### config.mk
export PLATFORM = asap7
export DESIGN_NAME = pe3x3_row_ctrl
export DESIGN_NICKNAME = d
export VERILOG_FILES = /design/src/rtl/pe3x3_row_ctrl_pkg.sv /design/src/rtl/pe_row_acc.sv /design/src/rtl/pe3x3_row_ctrl.sv
export SDC_FILE = /design/constraint.sdc
export NUM_CORES = 1
export LEC_CHECK = 0
export BUFFER_PORTS_ARGS = -buffer_cell BUFx2_ASAP7_75t_R
export CORE_MARGIN = 1.5
export CORE_UTILIZATION = 30
export CORNER = BC
export DETAILED_ROUTE_END_ITERATION = 12
export PLACE_DENSITY = 0.54
export SLEW_MARGIN = 15
export SYNTH_ARGS = -nofsm -noshare
export SYNTH_HDL_FRONTEND = slang
export SYNTH_SLANG_ARGS = --single-unit
### constraint.sdc
# times in ps, capacitances in fF
create_clock -name clk -period 915 [get_ports clk]
set_clock_uncertainty 10 [all_clocks]
set_input_delay 91.5 -clock clk [delete_from_list [all_inputs] [get_ports clk]]
set_output_delay 91.5 -clock clk [all_outputs]
set_load 1 [all_outputs]
### src/rtl/pe3x3_row_ctrl_pkg.sv
// Shared constants and types for the pe3x3 row sequencer and its accumulator bank.
// Word format is Q24.8 two's complement; latencies describe the row buffer and PE pipeline.
package pe3x3_row_ctrl_pkg;

    localparam int Q_IW        = 24;
    localparam int Q_FW        = 8;
    localparam int Q_DW        = Q_IW + Q_FW;
    localparam int OUT_NUM_DEF = 9;
    localparam int ROW_AW_DEF  = 8;

    localparam logic [1:0] KY_LAST = 2'd2;
    localparam int         BUF_LAT = 1;
    localparam int         PE_LAT  = 1;

    typedef enum logic [2:0] {
        ST_IDLE,
        ST_ISSUE,
        ST_WAIT,
        ST_OUT,
        ST_DONE
    } state_e;

endpackage

### src/rtl/pe_row_acc.sv
// Bank of OUT_NUM signed accumulators; load overwrites, add sums with two's-complement wrap.
// Used to fold the three kernel-row partial sums into one output row.
module pe_row_acc
    import pe3x3_row_ctrl_pkg::*;
#(
    parameter int DW      = Q_DW,
    parameter int OUT_NUM = OUT_NUM_DEF
) (
    input  logic                  clk,
    input  logic                  rst_n,
    input  logic                  load_i,
    input  logic                  add_i,
    input  logic [OUT_NUM*DW-1:0] data_i,
    output logic [OUT_NUM*DW-1:0] acc_o
);

    logic signed [DW-1:0] acc_q [OUT_NUM];
    logic signed [DW-1:0] acc_d [OUT_NUM];

    always_comb begin
        for (int k = 0; k < OUT_NUM; k++) begin
            acc_d[k] = acc_q[k];
            if (load_i) begin
                acc_d[k] = $signed(data_i[k*DW +: DW]);
            end else if (add_i) begin
                acc_d[k] = acc_q[k] + $signed(data_i[k*DW +: DW]);
            end
        end
    end

    always_ff @(posedge clk or negedge rst_n) begin
        if (!rst_n) begin
            for (int k = 0; k < OUT_NUM; k++) begin
                acc_q[k] <= '0;
            end
        end else begin
            acc_q <= acc_d;
        end
    end

    for (genvar k = 0; k < OUT_NUM; k++) begin : g_out
        assign acc_o[k*DW +: DW] = acc_q[k];
    end

endmodule

### src/rtl/pe3x3_row_ctrl.sv
// Row sequencer for one pe3x3 PE: issues three row-buffer reads per output row, steps ky,
// folds the tagged PE results into one row and hands it downstream over valid/ready.
module pe3x3_row_ctrl
    import pe3x3_row_ctrl_pkg::*;
#(
    parameter int DW      = Q_DW,
    parameter int OUT_NUM = OUT_NUM_DEF,
    parameter int ROW_AW  = ROW_AW_DEF
) (
    input  logic                  clk,
    input  logic                  rst_n,
    input  logic                  start_i,
    input  logic [ROW_AW-1:0]     num_rows_i,
    input  logic                  cfg_united_i,
    output logic                  busy_o,
    output logic                  done_o,
    output logic                  fbuf_rd_en_o,
    output logic [ROW_AW-1:0]     fbuf_rd_addr_o,
    output logic [1:0]            wht_sel_o,
    output logic                  pe_config_o,
    input  logic [OUT_NUM*DW-1:0] pe_res_i,
    output logic                  out_valid_o,
    input  logic                  out_ready_i,
    output logic [OUT_NUM*DW-1:0] out_data_o,
    output logic [ROW_AW-1:0]     out_row_o
);

    // Tag travels alongside the read: one stage for the buffer, one for the registered PE.
    localparam int TAG_DEPTH = BUF_LAT + PE_LAT;

    state_e                       state_q, state_d;
    logic [ROW_AW-1:0]            out_row_q, out_row_d;
    logic [ROW_AW-1:0]            num_rows_q, num_rows_d;
    logic [1:0]                   ky_q, ky_d;
    logic                         cfg_q, cfg_d;
    logic                         done_q, done_d;
    logic [TAG_DEPTH-1:0]         tag_vld_q, tag_vld_d;
    logic [TAG_DEPTH-1:0][1:0]    tag_ky_q, tag_ky_d;

    logic       issue;
    logic       tag_last_vld;
    logic [1:0] tag_last_ky;
    logic       acc_load;
    logic       acc_add;
    logic       row_last;

    assign issue        = (state_q == ST_ISSUE);
    assign tag_last_vld = tag_vld_q[TAG_DEPTH-1];
    assign tag_last_ky  = tag_ky_q[TAG_DEPTH-1];
    assign acc_load     = tag_last_vld && (tag_last_ky == 2'd0);
    assign acc_add      = tag_last_vld && (tag_last_ky != 2'd0);
    assign row_last     = ((out_row_q + ROW_AW'(1)) == num_rows_q);

    always_comb begin
        tag_vld_d = {tag_vld_q[TAG_DEPTH-2:0], issue};
        tag_ky_d  = {tag_ky_q[TAG_DEPTH-2:0], (issue ? ky_q : 2'd0)};
    end

    always_comb begin
        state_d    = state_q;
        out_row_d  = out_row_q;
        num_rows_d = num_rows_q;
        ky_d       = ky_q;
        cfg_d      = cfg_q;
        done_d     = 1'b0;
        unique case (state_q)
            ST_IDLE: begin
                if (start_i) begin
                    cfg_d      = cfg_united_i;
                    num_rows_d = num_rows_i;
                    out_row_d  = '0;
                    ky_d       = 2'd0;
                    state_d    = (num_rows_i == '0) ? ST_DONE : ST_ISSUE;
                end
            end
            ST_ISSUE: begin
                if (ky_q == KY_LAST) begin
                    ky_d    = 2'd0;
                    state_d = ST_WAIT;
                end else begin
                    ky_d = ky_q + 2'd1;
                end
            end
            ST_WAIT: begin
                if (tag_last_vld && (tag_last_ky == KY_LAST)) begin
                    state_d = ST_OUT;
                end
            end
            ST_OUT: begin
                if (out_ready_i) begin
                    if (row_last) begin
                        state_d = ST_DONE;
                    end else begin
                        out_row_d = out_row_q + ROW_AW'(1);
                        ky_d      = 2'd0;
                        state_d   = ST_ISSUE;
                    end
                end
            end
            ST_DONE: begin
                done_d  = 1'b1;
                state_d = ST_IDLE;
            end
            default: state_d = ST_IDLE;
        endcase
    end

    always_ff @(posedge clk or negedge rst_n) begin
        if (!rst_n) begin
            state_q    <= ST_IDLE;
            out_row_q  <= '0;
            num_rows_q <= '0;
            ky_q       <= 2'd0;
            cfg_q      <= 1'b0;
            done_q     <= 1'b0;
            tag_vld_q  <= '0;
            tag_ky_q   <= '0;
        end else begin
            state_q    <= state_d;
            out_row_q  <= out_row_d;
            num_rows_q <= num_rows_d;
            ky_q       <= ky_d;
            cfg_q      <= cfg_d;
            done_q     <= done_d;
            tag_vld_q  <= tag_vld_d;
            tag_ky_q   <= tag_ky_d;
        end
    end

    pe_row_acc #(
        .DW      (DW),
        .OUT_NUM (OUT_NUM)
    ) u_acc (
        .clk    (clk),
        .rst_n  (rst_n),
        .load_i (acc_load),
        .add_i  (acc_add),
        .data_i (pe_res_i),
        .acc_o  (out_data_o)
    );

    // wht_sel follows the buffer stage so it meets the fetched row at the PE input.
    assign busy_o         = (state_q != ST_IDLE);
    assign done_o         = done_q;
    assign fbuf_rd_en_o   = issue;
    assign fbuf_rd_addr_o = issue ? (out_row_q + ROW_AW'(ky_q)) : '0;
    assign wht_sel_o      = tag_ky_q[BUF_LAT-1];
    assign pe_config_o    = cfg_q;
    assign out_valid_o    = (state_q == ST_OUT);
    assign out_row_o      = out_row_q;

endmodule

Yosys cells after proc, flatten, opt, wreduce, memory -nomap -nowiden
Cells that the tools add are included.

storage, ports and cells
  flip-flop bits (word level) = 317
  bits in latches = 0
  bits in writable memories = 0
  ROM bits = 0
  bits of input ports = 301
  output and inout bits = 311
  logic and storage cells = 94
  memories kept = 0

operators by class
  add/sub/neg operators = 12
  $mul = 0
  divide/modulo/power cells = 0
  magnitude comparators = 0
  equal/unequal tests = 12
  shifts and indexed selects = 0
  muxes and demuxes = 37
  bitwise operators = 0
  reduce and logical (&&, ||, !) cells = 15

operators by type and width
  cell                                                   number
  two-way mux 32 bit                                     18
  adder 32 bit                                           9
  two-way mux 8 bit                                      4
  two-way mux 3 bit                                      6
  case mux 8 bit (2 select lines)                        1
  case mux 3 bit (4 select lines)                        1
  AND reduction 4 bit                                    3
  two-way mux 2 bit                                      5
  adder 8 x 1 -> 8 bit, second input constant            1
  adder 8 x 2 -> 8 bit                                   1
  == test 8 bit                                          1
  logical NOT 8 bit                                      1
  == test 3 x 2 -> 1 bit, second input constant          2
  inequality test 2 bit, second input constant           3
  case mux 2 bit (3 select lines)                        1
  nonzero test 2 bit                                     3
  nonzero test 3 bit                                     2
  == test 2 bit, second input constant                   2
  inequality test 2 x 1 -> 1 bit, second input constant  2
  == test 3 x 1 -> 1 bit, second input constant          1
  == test 3 bit, second input constant                   1
  logical AND 1 bit                                      3
  logical NOT 3 bit                                      1
  adder 2 x 1 -> 2 bit, second input constant            1
  other kinds (3)                                        3

Depth between registers and ports, before layout
Gate-level depths: netlist of the first run.

  depth after elaboration = 5
  gate-level depth with buffers = 15
  gate-level depth less buffers = 13

Hierarchy
A second synthesis of the first run with hierarchy kept.

unflattened totals
  cells, all modules = 5343
  area, all modules = 618.527 sq um

by module, submodules not included
  module          instances  cells each  area an instance (sq um)  sequential area each (sq um)
  pe_row_acc      1          5141        591.102                   109.175
  pe3x3_row_ctrl  1          202         27.425                    10.993

Worst setup path before layout of the first run
No wires, ideal clock.

  kind = input to register
  start = input pe_res_i[64]
  end = register u_acc.acc_q (netlist bit u_acc.acc_o[84])
  setup time = 14.9 ps
  data arrival time = 375.2 ps
  required time = 890.1 ps
  slack = 514.9 ps
  stages on the path = 13
  buffers on the path = 1
  cell sequence = AND2x2 FAx1 INVx1 MAJx2 MAJx2 AO21x1 AO32x1 AO21x2 AO32x1 BUFx3 NAND3x1 OA211x2 OA222x2

between the ends
  cells in the longest elaborated chain, start to end = 3

RTL lines
  what                           line                  source
  start, declared                pe3x3_row_ctrl.sv:21  input logic [OUT_NUM*DW-1:0] pe_res_i,
  adder 32 bit                   pe_row_acc.sv:26      acc_d[k] = acc_q[k] + $signed(data_i[k*DW +: DW]);
  two-way mux 32 bit             pe_row_acc.sv:25      end else if (add_i) begin
  two-way mux 32 bit             pe_row_acc.sv:23      if (load_i) begin
  end signal, assigned by index  pe_row_acc.sv:34      acc_q[k] <= '0;
  end signal, assigned           pe_row_acc.sv:37      acc_q <= acc_d;
  end, declared                  pe_row_acc.sv:17      logic signed [DW-1:0] acc_q [OUT_NUM];

No other way between the ends. The select of a mux whose other input is x is not followed.
A chain may end at the register's enable or synchronous reset.

Worst setup path in the final report of the first run
  start = register tag_ky_q (netlist bit tag_last_ky[0])
  end = register u_acc.acc_q (netlist bit u_acc.acc_o[48])

between the ends
  cells in the longest elaborated chain, start to end = 3
  elaborated cells on any way between the ends = 6
  those cells by class = mux: 1; reduce/logical: 5

RTL lines
  what                                                             line                                        source
  start, declared                                                  pe3x3_row_ctrl.sv:38                        logic [TAG_DEPTH-1:0][1:0] tag_ky_q, tag_ky_d;
  start signal, assigned                                           pe3x3_row_ctrl.sv:126                       tag_ky_q <= tag_ky_d;
  logical NOT 2 bit / nonzero test 2 bit (equally long branches)   pe3x3_row_ctrl.sv:50, pe3x3_row_ctrl.sv:51
  logical AND 1 bit, on equally long branches                      pe3x3_row_ctrl.sv:50, pe3x3_row_ctrl.sv:51
  two-way mux 32 bit / nonzero test 2 bit (equally long branches)  n/a

Several ways; a longest one is shown, not always the timed one.

==> impl_metrics.toml, run 1 <==
[status]
outcome = "finished, final reports clean"

[sta]
timing.final.setup_violations = 0
relSlewSlack = 0.147
report.final.hold_viol_count = 0
final_max_slew_viol_count = 0
timing.final.crit_share = 0.517
period_minus_slack_ps = 473
worst_pin_slew_ps = 273
rsz0062_at_grt = "no"
fmax_ghz = 2.12
setup_tns_ps = 0

[power_and_ir_drop]
total_power_w = 0.00776
power_frac_seq = 0.169
switching_share = 0.466
switchingPower_w = 0.00362
p_int_w = 0.00414
pwr_density_cell_nw_per_um2 = 11200
irDropWorstVdd_mv = 3.18
pwr-share-clk = 0.085
power_leakage_nw = 417
power.share.combinational = 0.746

[critical_path]
path_max_fanout = 137
critPathCaptureType = "register"
crit_path_start_kind = "register"
cp.buffers_inverters = 2
slowest_delay_ps = 99
crit_slowest_cell = "DFFASRHQNx1"
critPathTopFamily = "simple AND/OR/NAND/NOR gates"
crit_type = "register to register"
required_ps = 970
path_cells = "BUFx3, AND2x6, BUFx3, OR5x1, OA21x2, OA22x2, OA22x2"
arrival_ps = 528

[place]
dp_hpwl_mm = 15.3
port_buffers = 611
place_congestion = 0.586

[detailed_routing]
wl_mm = 20.2
wl_m2_mm = 7.80
detail_route.wl_per_cell_um = 3.02
highest_layer = "M6"
vias_per_cell = 8.50
wl_m4_mm = 2.41
ant_nets = 0
drc_errors = 0
initialDrtViolationCount = 1400
route.m3.wl_mm = 9.13
via_count = 56800
first_pass_iters = 4

[global_routing]
grt_pass1_wl_mm = 29.3
grt_max_degree = 138
groute.usage.overall = 0.0959
grt_pass1_vias = 49600
gr-total-overflow = 0

[synth]
yosys_warnings = 1
yosys.cell_types.count = 51
ys_seq_area_frac = 0.190
synth_top_area_share = 0.190
yosys-top-cells-area = "DFFASRHQNx1 (19%), AO21x1 (6.8%), AND2x2 (6.2%)"
syn_area_per_cell_um2 = 0.113
yosysTopAreaCell = "DFFASRHQNx1"
synth-seq-cells = 317
synthFlopType = "DFFASRHQNx1"
syn_area_um2 = 633
syn_inst = 5617
async_reset_ff_frac = 1.00

[flow_run]
maxCapViolations = 0

[floorplanning]
core_area_um2 = 2090
rows = 169
die_w_um = 48.9
ios = 612
dieArea_um2 = 2400
start_util = 0.302
die_h_um = 48.9

[final_layout]
register_area_um2 = 120
drive_gt1_frac = 0.371
final_nets = 6551
num-fill-cells = 10300
multiInputGateArea_um2 = 456
antenna_cells = 0
area_delta_synth_final_pct = 9.75

[cts]
clkSinkCount = 317
clkTransAtPathRegs_ps = 13
postCtsHoldBufs = 0
clk_path_buf_depth = 3
clock_latency_ps = 76
cts_setup_buffers = 0
cts_tree = "done"
cts_buffers = 24
cts_htree_levels = 1
cts.repair.resized = 0
root_buffer = "BUFx16f"

[min_path]
worstHoldPathType = "input port to asynchronous set/reset pin"
[cells in the mapped netlist, types with 11 or more instances]
master,count
XNOR2x2,217
AO22x1,42
MAJx2,211
XOR2x2,11
AO32x1,57
AND2x2,450
NOR2x1,103
OR4x1,144
AND4x1,160
AOI221x1,12
NOR3x1,12
NAND2x1,354
OR3x1,327
AND3x1,379
DFFASRHQNx1,317
OAI21x1,94
OA211x2,209
BUFx2,350
OA21x2,275
AO211x2,11
OA31x2,44
AOI21x1,164
INVx1,706
OA22x2,81
NAND3x1,30
AND5x1,19
AO221x1,65
AO21x1,492
OAI22x1,16
AOI22x1,68
AOI211x1,31
OR2x2,91
OR5x1,14
[kinds of logic (layout without fill, tap and decap cells)]
family	after synthesis	count (layout)	share of synthesized area
AND/OR/NAND/NOR	2087	2087	0.302
other	1	317	0.0000691
XOR/XNOR	230	230	0.0583
buffers and inverters	1067	1390	0.0908
AO/OA/AOI/OAI	1694	1694	0.312
adder cells (fa/ha/maj)	221	221	0.0469
flip-flops	317	317	0.190
[stage by stage]
stage / cells / hold WS (ps) / cell area [um2] / utilization / worst slack, ps
floorplan: 5933 / 20.8 / 647 / - / 515
CTS: 6676 / 2.66 / 694 / 0.331 / 452
finish: 6679 / 16.3 / 695 / 0.332 / 442
detailed placement: 6634 / 21.5 / 681 / 0.325 / 454
global route: 6679 / 15.2 / 695 / 0.332 / 433
global placement: 6634 / 20.8 / 681 / 0.325 / 464
[path summary, 6_finish.rpt]
kind / slack (ps) / from / end / cells past startpoint
max in group asynchronous: 687 / rst_n / u_acc.acc_o[146] / 3
worst max register to register: 442 / tag_last_ky[0] / u_acc.acc_o[48] / 7
worst min register to register: 21 / tag_vld_q[0] / tag_vld_q[1] / 1
min in group clk: 21 / tag_vld_q[0] / tag_vld_q[1] / 1
worst max-delay path: 442 / tag_last_ky[0] / u_acc.acc_o[48] / 7
worst min-delay path: 16 / rst_n / u_acc.acc_o[77] / 1
[registers in the layout (all words and copies together) (netlist names)]
name and cells:
pe_config_o 1, out_row_o 8, wht_sel_o 2, tag_vld_q 2, num_rows_q 8, done_o 1
state_q 3, ky_q 2, u_acc.acc_o 288, tag_last_ky 2
[power by group through the flow]
stage	Clock (W)	Combinational, W	Sequential [W]
global placement	0	0.00574	0.00132
finish	0.000659	0.00579	0.00131
detailed placement	0	0.00577	0.00132
CTS	0.000674	0.00579	0.00131
global route	0.000689	0.00605	0.00134
floorplan	0	0.00489	0.00125
[metal layers]
layer / vias up / track usage
M6: 0 / 0.000360
M1: 20900 / -
M7: - / 0
M3: 3323 / 0.183
M4: 475 / 0.0412
M5: 10 / 0.0226
M2: 32100 / 0.222
[cell type report]
cell class / count / share of cell area
sequential: 317 / 0.173
tap: 423 / 0.0177
clock buffer: 38 / 0.0183
clock inverter: 4 / 0.000860
multi-input combinational: 4232 / 0.656
tie: 317 / 0.0199
timing repair buffer: 640 / 0.0699
inverter: 708 / 0.0446
[placed cells by master (no fill, tap or decap), drive strengths merged, types with 91 or more instances in the layout]
cell type	count
INV	711
BUF	678
AO21	495
AND2	451
AND3	379
NAND2	354
OR3	328
DFFASRHQN	317
TIEHI	317
OA21	275
XNOR2	218
MAJ	211
OA211	209
AOI21	164
AND4	160
OR4	144
NOR2	103
OAI21	94
OR2	91
Note: power is estimated with default switching activity, not from simulation.
==> run 2: changes to the inputs <==
--- a/config.mk
+++ b/config.mk
@@ -10,7 +10,7 @@
 export CORE_UTILIZATION = 30
 export CORNER = BC
 export DETAILED_ROUTE_END_ITERATION = 12
-export PLACE_DENSITY = 0.54
+export PLACE_DENSITY = 0.55
 export SLEW_MARGIN = 15
 export SYNTH_ARGS = -nofsm -noshare
 export SYNTH_HDL_FRONTEND = slang
==> constraint.sdc (replaced) <==
# times in ps, capacitances in fF
create_clock -name clk -period 380 [get_ports clk]
set_clock_uncertainty 10 [all_clocks]
set_input_delay 38 -clock clk [delete_from_list [all_inputs] [get_ports clk]]
set_output_delay 38 -clock clk [all_outputs]
set_load 1 [all_outputs]
==> impl_metrics.toml, run 2 (synthesis gave the netlist of run 1 again) <==
[place]
port_buffers = 611
place_congestion = 0.592
place_area_um2 = 689
dp_hpwl_mm = 15.9

[final_layout]
drive_gt1_frac = 0.444
register_area_um2 = 120
stdcell_area_um2 = 757
most-common-layout-cells = "BUFx2 (1340), INVx1 (705), AO21x1 (491)"
num-fill-cells = 10600
largest_reg_flops = 288
layout_commonest_cell = "BUFx2"
area_delta_synth_final_pct = 19.6
antenna_cells = 0
multiInputGateArea_um2 = 456
final_nets = 7365

[cts]
cts_buffers = 25
cts_tree = "done"
clkSinkCount = 317
clk_path_buf_depth = 3
clkTransAtPathRegs_ps = 14
root_buffer = "BUFx16f"
clock_latency_ps = 80
cts_htree_levels = 1

[min_path]
worstHoldPathType = "input port to register"

[power_and_ir_drop]
pwr_density_cell_nw_per_um2 = 25800
switchingPower_w = 0.00904
p_int_w = 0.0105
switching_share = 0.463
power_leakage_nw = 457
power.share.combinational = 0.758
power_frac_seq = 0.160
irDropWorstVdd_mv = 6.14
pwr-share-clk = 0.082

[floorplanning]
die_h_um = 48.9
ios = 612
start_util = 0.302
rows = 169
dieArea_um2 = 2400
core_area_um2 = 2090
die_w_um = 48.9

[sta]
period_minus_slack_ps = 369
setup_tns_ps = 0
final_max_slew_viol_count = 0
rsz0062_at_grt = "no"
report.final.hold_viol_count = 0
fmax_ghz = 2.71
timing.final.setup_violations = 0
timing.final.crit_share = 0.970
relSlewSlack = 0.409
worst_pin_slew_ps = 189

[global_routing]
grt_max_degree = 86
gr-total-overflow = 0
grt_pass1_vias = 53900
groute.usage.overall = 0.101
grt_pass1_wl_mm = 31.2

[critical_path]
crit_path_start_kind = "register"
crit_slowest_cell = "DFFASRHQNx1"
path_common_cell = "BUFx2"
crit_type = "register to register"
critPathCaptureType = "register"
path_max_fanout = 6
path_cells = "INVx1, AND2x2, FAx1, MAJx2, MAJx2, OA21x2, AOI21x1, AO221x1, AO32x2, AOI211x1, BUFx2, AOI211x1, BUFx2, OA21x2, BUFx2"
slowest_delay_ps = 43
required_ps = 432
arrival_ps = 421

[status]
outcome = "finished, final reports clean"

[detailed_routing]
initialDrtViolationCount = 1323
detail_route.wl_per_cell_um = 2.84
wl_mm = 21.3
vias_per_cell = 8.19
ant_nets = 0
drc_errors = 0
first_pass_iters = 4
via_count = 61400

[flow_run]
maxCapViolations = 0
==> run 2: cell type report <==
type                            instances  share of cell area
Sequential cell                       317               0.159
Timing Repair Buffer                 1453               0.145
Tap cell                              423              0.0163
Multi-Input combinational cell       4232               0.602
Tie cell                              317              0.0183
Clock inverter                         13             0.00325
Inverter                              708              0.0410
Clock buffer                           33              0.0159
==> run 2: worst paths after layout <==
path	from	end	slack, ps	depth (start not counted)
worst min-delay path	pe_res_i[108]	u_acc.acc_o[108]	11	5
worst max-delay path	u_acc.acc_o[256]	u_acc.acc_o[286]	11	15
max in group asynchronous	rst_n	u_acc.acc_o[209]	279	5
min in group asynchronous	rst_n	wht_sel_o[1]	21	5
worst min register to register	tag_vld_q[0]	tag_vld_q[1]	21	1
worst max register to register	u_acc.acc_o[256]	u_acc.acc_o[286]	11	15
==> run 2: timing repair <==
| action | in CTS | in global routing |
|---|---|---|
| setup endpoints to repair | 0 | 2 |
| hold endpoints to repair | 388 | 0 |
| setup buffers | 0 | 7 |
| hold buffers | 730 | 0 |
==> run 2: metal layers <==
layer  vias to the layer above  track usage  routed length, um
M1                       22500            -                  -
M2                       34400        0.240               8150
M3                        3965        0.203              10000
M4                         453       0.0318               2440
M5                           4       0.0169                651
M6                           0            0                  5
M7                           -            0                  0
==> run 2: through the flow <==
stage	power [W]	utilization	instances	setup WS, ps	hold slack, ps
6_report	0.0195	0.362	7496	11.3	11.1
5_1_grt	0.0203	0.362	7496	0.938	4.03
4_1_cts	0.0195	0.361	7489	2.49	0.0230
3_5_place_dp	0.0173	0.329	6713	21.4	21.1
3_3_place_gp	0.0172	0.329	6713	23.8	21.1
2_1_floorplan	0.0148	-	5933	12.7	11.1
==> run 2: power groups by stage <==
stage	sequential, W	combinational, W	clock, W
2_1_floorplan	0.00300	0.0118	0
3_3_place_gp	0.00313	0.0141	0
3_5_place_dp	0.00314	0.0142	0
4_1_cts	0.00312	0.0147	0.00164
5_1_grt	0.00318	0.0154	0.00168
6_report	0.00312	0.0148	0.00161
==> run 2: critical path, delay by kind of cell (launching register included) <==
family | cells | cell delay [ps]
adders and majority gates | 3 | 79
buffers and inverters | 4 | 62
DFF | 1 | 43
and+or+nand+nor | 1 | 19
AOI/OAI and AO/OA | 7 | 139
==> run 3: changes to the inputs <==
--- a/config.mk
+++ b/config.mk
@@ -5,12 +5,13 @@
 export SDC_FILE = /design/constraint.sdc
 export NUM_CORES = 1
 export LEC_CHECK = 0
+export ABC_AREA = 1
 export BUFFER_PORTS_ARGS = -buffer_cell BUFx2_ASAP7_75t_R
 export CORE_MARGIN = 1.5
 export CORE_UTILIZATION = 30
 export CORNER = BC
 export DETAILED_ROUTE_END_ITERATION = 12
-export PLACE_DENSITY = 0.55
+export PLACE_DENSITY = 0.56
 export SLEW_MARGIN = 15
 export SYNTH_ARGS = -nofsm -noshare
 export SYNTH_HDL_FRONTEND = slang
==> impl_metrics.toml, run 3 <==
[place]
place_congestion = 0.591
port_buffers = 611
pre_cts_slack_ps = 80.5
dp_hpwl_mm = 15.8

[cts]
cts_buffers = 24
clkTransAtPathRegs_ps = 15
cts_tree = "done"
cts_htree_levels = 1
clk_path_buf_depth = 3
clock_latency_ps = 75
root_buffer = "BUFx16f"
clkSinkCount = 317

[floorplanning]
dieArea_um2 = 2240
ios = 612
core_area_um2 = 1950
die_w_um = 47.3
rows = 163
die_h_um = 47.3
start_util = 0.302

[final_layout]
most-common-layout-cells = "BUFx2 (1515), INVx1 (952), NAND2x1 (670)"
antenna_cells = 0
num-fill-cells = 10200
final_nets = 7409
largest_reg_flops = 288
layout_commonest_cell = "BUFx2"
drive_gt1_frac = 0.369
area_delta_synth_final_pct = 24.6
postLayoutCoreUtil = 0.377

[critical_path]
arrival_ps = 285
timing.rr.end = "u_acc.acc_o[34]"
crit_path_start_kind = "register"
crit_end = "fbuf_rd_addr_o[3]"
crit_start = "ky_q[0]"
crit_type = "register to output port"
reg2reg_slack_ps = 71
required_ps = 332
timing.rr.start = "tag_vld_q[1]"
reg2regPathDepth = 7
path_max_fanout = 6
critPathCaptureType = "output port"

[synth]
async_reset_ff_frac = 1.00
yosysMostFrequentCell = "INVx1"
syn_inst = 5323
ys_seq_area_frac = 0.204
yosys-top-cells-area = "DFFASRHQNx1 (20%), OAI21x1 (12%), NAND2x1 (9.9%)"
syn_area_um2 = 589
synth-seq-cells = 317
synthFlopType = "DFFASRHQNx1"
syn_area_per_cell_um2 = 0.111
synth_top_area_share = 0.204
yosys.cell_types.count = 43
synthTopCellsByCount = "INVx1 (955), NAND2x1 (670), OAI21x1 (591)"
yosys_warnings = 1
yosysTopAreaCell = "DFFASRHQNx1"

[detailed_routing]
vias_per_cell = 7.07
first_pass_iters = 5
initialDrtViolationCount = 622
ant_nets = 0
drc_errors = 0
wl_mm = 19.9
via_count = 53200
detail_route.wl_per_cell_um = 2.64

[sta]
timing.final.setup_violations = 0
period_minus_slack_ps = 333
final_max_slew_viol_count = 0
fin_ws_ps = 46.7
setup_tns_ps = 0
timing.final.crit_share = 0.877
worst_pin_slew_ps = 226
report.final.hold_viol_count = 0
rsz0062_at_grt = "no"
relSlewSlack = 0.293
fmax_ghz = 3.00

[global_routing]
gr-total-overflow = 0
groute.usage.overall = 0.103
grt_pass1_vias = 48800
grt_pass1_wl_mm = 29.1
grt_max_degree = 71

[power_and_ir_drop]
pwr_density_cell_nw_per_um2 = 24100
total_power_w = 0.0177
power_leakage_nw = 426
irDropWorstVdd_mv = 8.34

[flow_run]
maxCapViolations = 0

[status]
outcome = "finished, final reports clean"

[min_path]
worstHoldPathType = "input port to register"
[run 3: changes by cell type in the layout (fill, tap and decap cells not counted), moves of 159 or more]
cell     change
OAI21x1    +497
INVx1      +247
NAND2x1    +317
MAJx2      -165
NOR2x1     +382
BUFx2      +175
AND4x1     -159
AND3x1     -346
AOI21x1    +226
OR3x1      -326
OA211x2    -200
[run 3: area by class of cell]
class | instances | area [um2] | area share
Tap cell | 408 | 11.9 | 0.0162
Multi-Input combinational cell | 3901 | 416 | 0.567
Clock inverter | 16 | 2.92 | 0.00397
Timing Repair Buffer | 1564 | 116 | 0.157
Sequential cell | 317 | 120 | 0.164
Inverter | 973 | 42.9 | 0.0585
Clock buffer | 28 | 10.8 | 0.0147
Tie cell | 317 | 13.9 | 0.0189
[run 3: how the worst min path moves through the flow]
stage,end,startpoint,depth (start not counted)
after global placement,tag_vld_q[1],tag_vld_q[0],1
after floorplan,done_o,rst_n,0
after global routing,u_acc.acc_o[62],pe_res_i[62],6
final,u_acc.acc_o[66],pe_res_i[66],4
after detailed placement,tag_vld_q[1],tag_vld_q[0],1
after CTS,u_acc.acc_o[284],pe_res_i[284],7
[run 3: logic make-up after synthesis]
kind of cell	count (synthesis)	share of synthesized area
simple gates	1709	0.264
compound gates	1754	0.324
fa+ha+maj	56	0.0137
xor+xnor	382	0.104
buf+inv	1104	0.0900
other cells	1	0.0000742
flops	317	0.204
[run 3: timing repair]
action	in CTS	in global routing
setup buffers	1	0
hold buffers	902	0
hold endpoints to repair	475	0
endpoints found under the setup margin	1	0
gates resized for setup	0	0
[run 3: where the power goes]
group          switching [W]  internal [W]
Combinational        0.00765       0.00583
Sequential          0.000653       0.00206
Clock               0.000616      0.000891
Total                0.00892       0.00878
[run 3: per-layer routing]
metal  up-vias  wire length (um)  global-route usage
M2       29800              7540               0.234
M1       20200                 -                   -
M7           -                 0                   0
M3        2889              9580               0.213
M6           0                 0                   0
M4         419              2030              0.0314
M5           0               703              0.0219
[run 3: critical path, stage by stage, from the launching register on]
cell	delay (ps)
DFFASRHQNx1	55
INVx1	15
NAND2x1	17
FAx1	16
INVx1	16
NOR2x1	20
INVx1	23
OA21x2	20
OA21x2	15
BUFx2	14
[run 3: stage by stage]
stage / instances / hold WS, ps / cell area [um2]
floorplan: 5639 / 11.1 / 603
global placement: 6577 / 21.5 / 655
detailed placement: 6577 / 21.8 / 655
CTS: 7524 / 0.0126 / 735
global route: 7524 / 6.75 / 735
finish: 7524 / 11.6 / 735
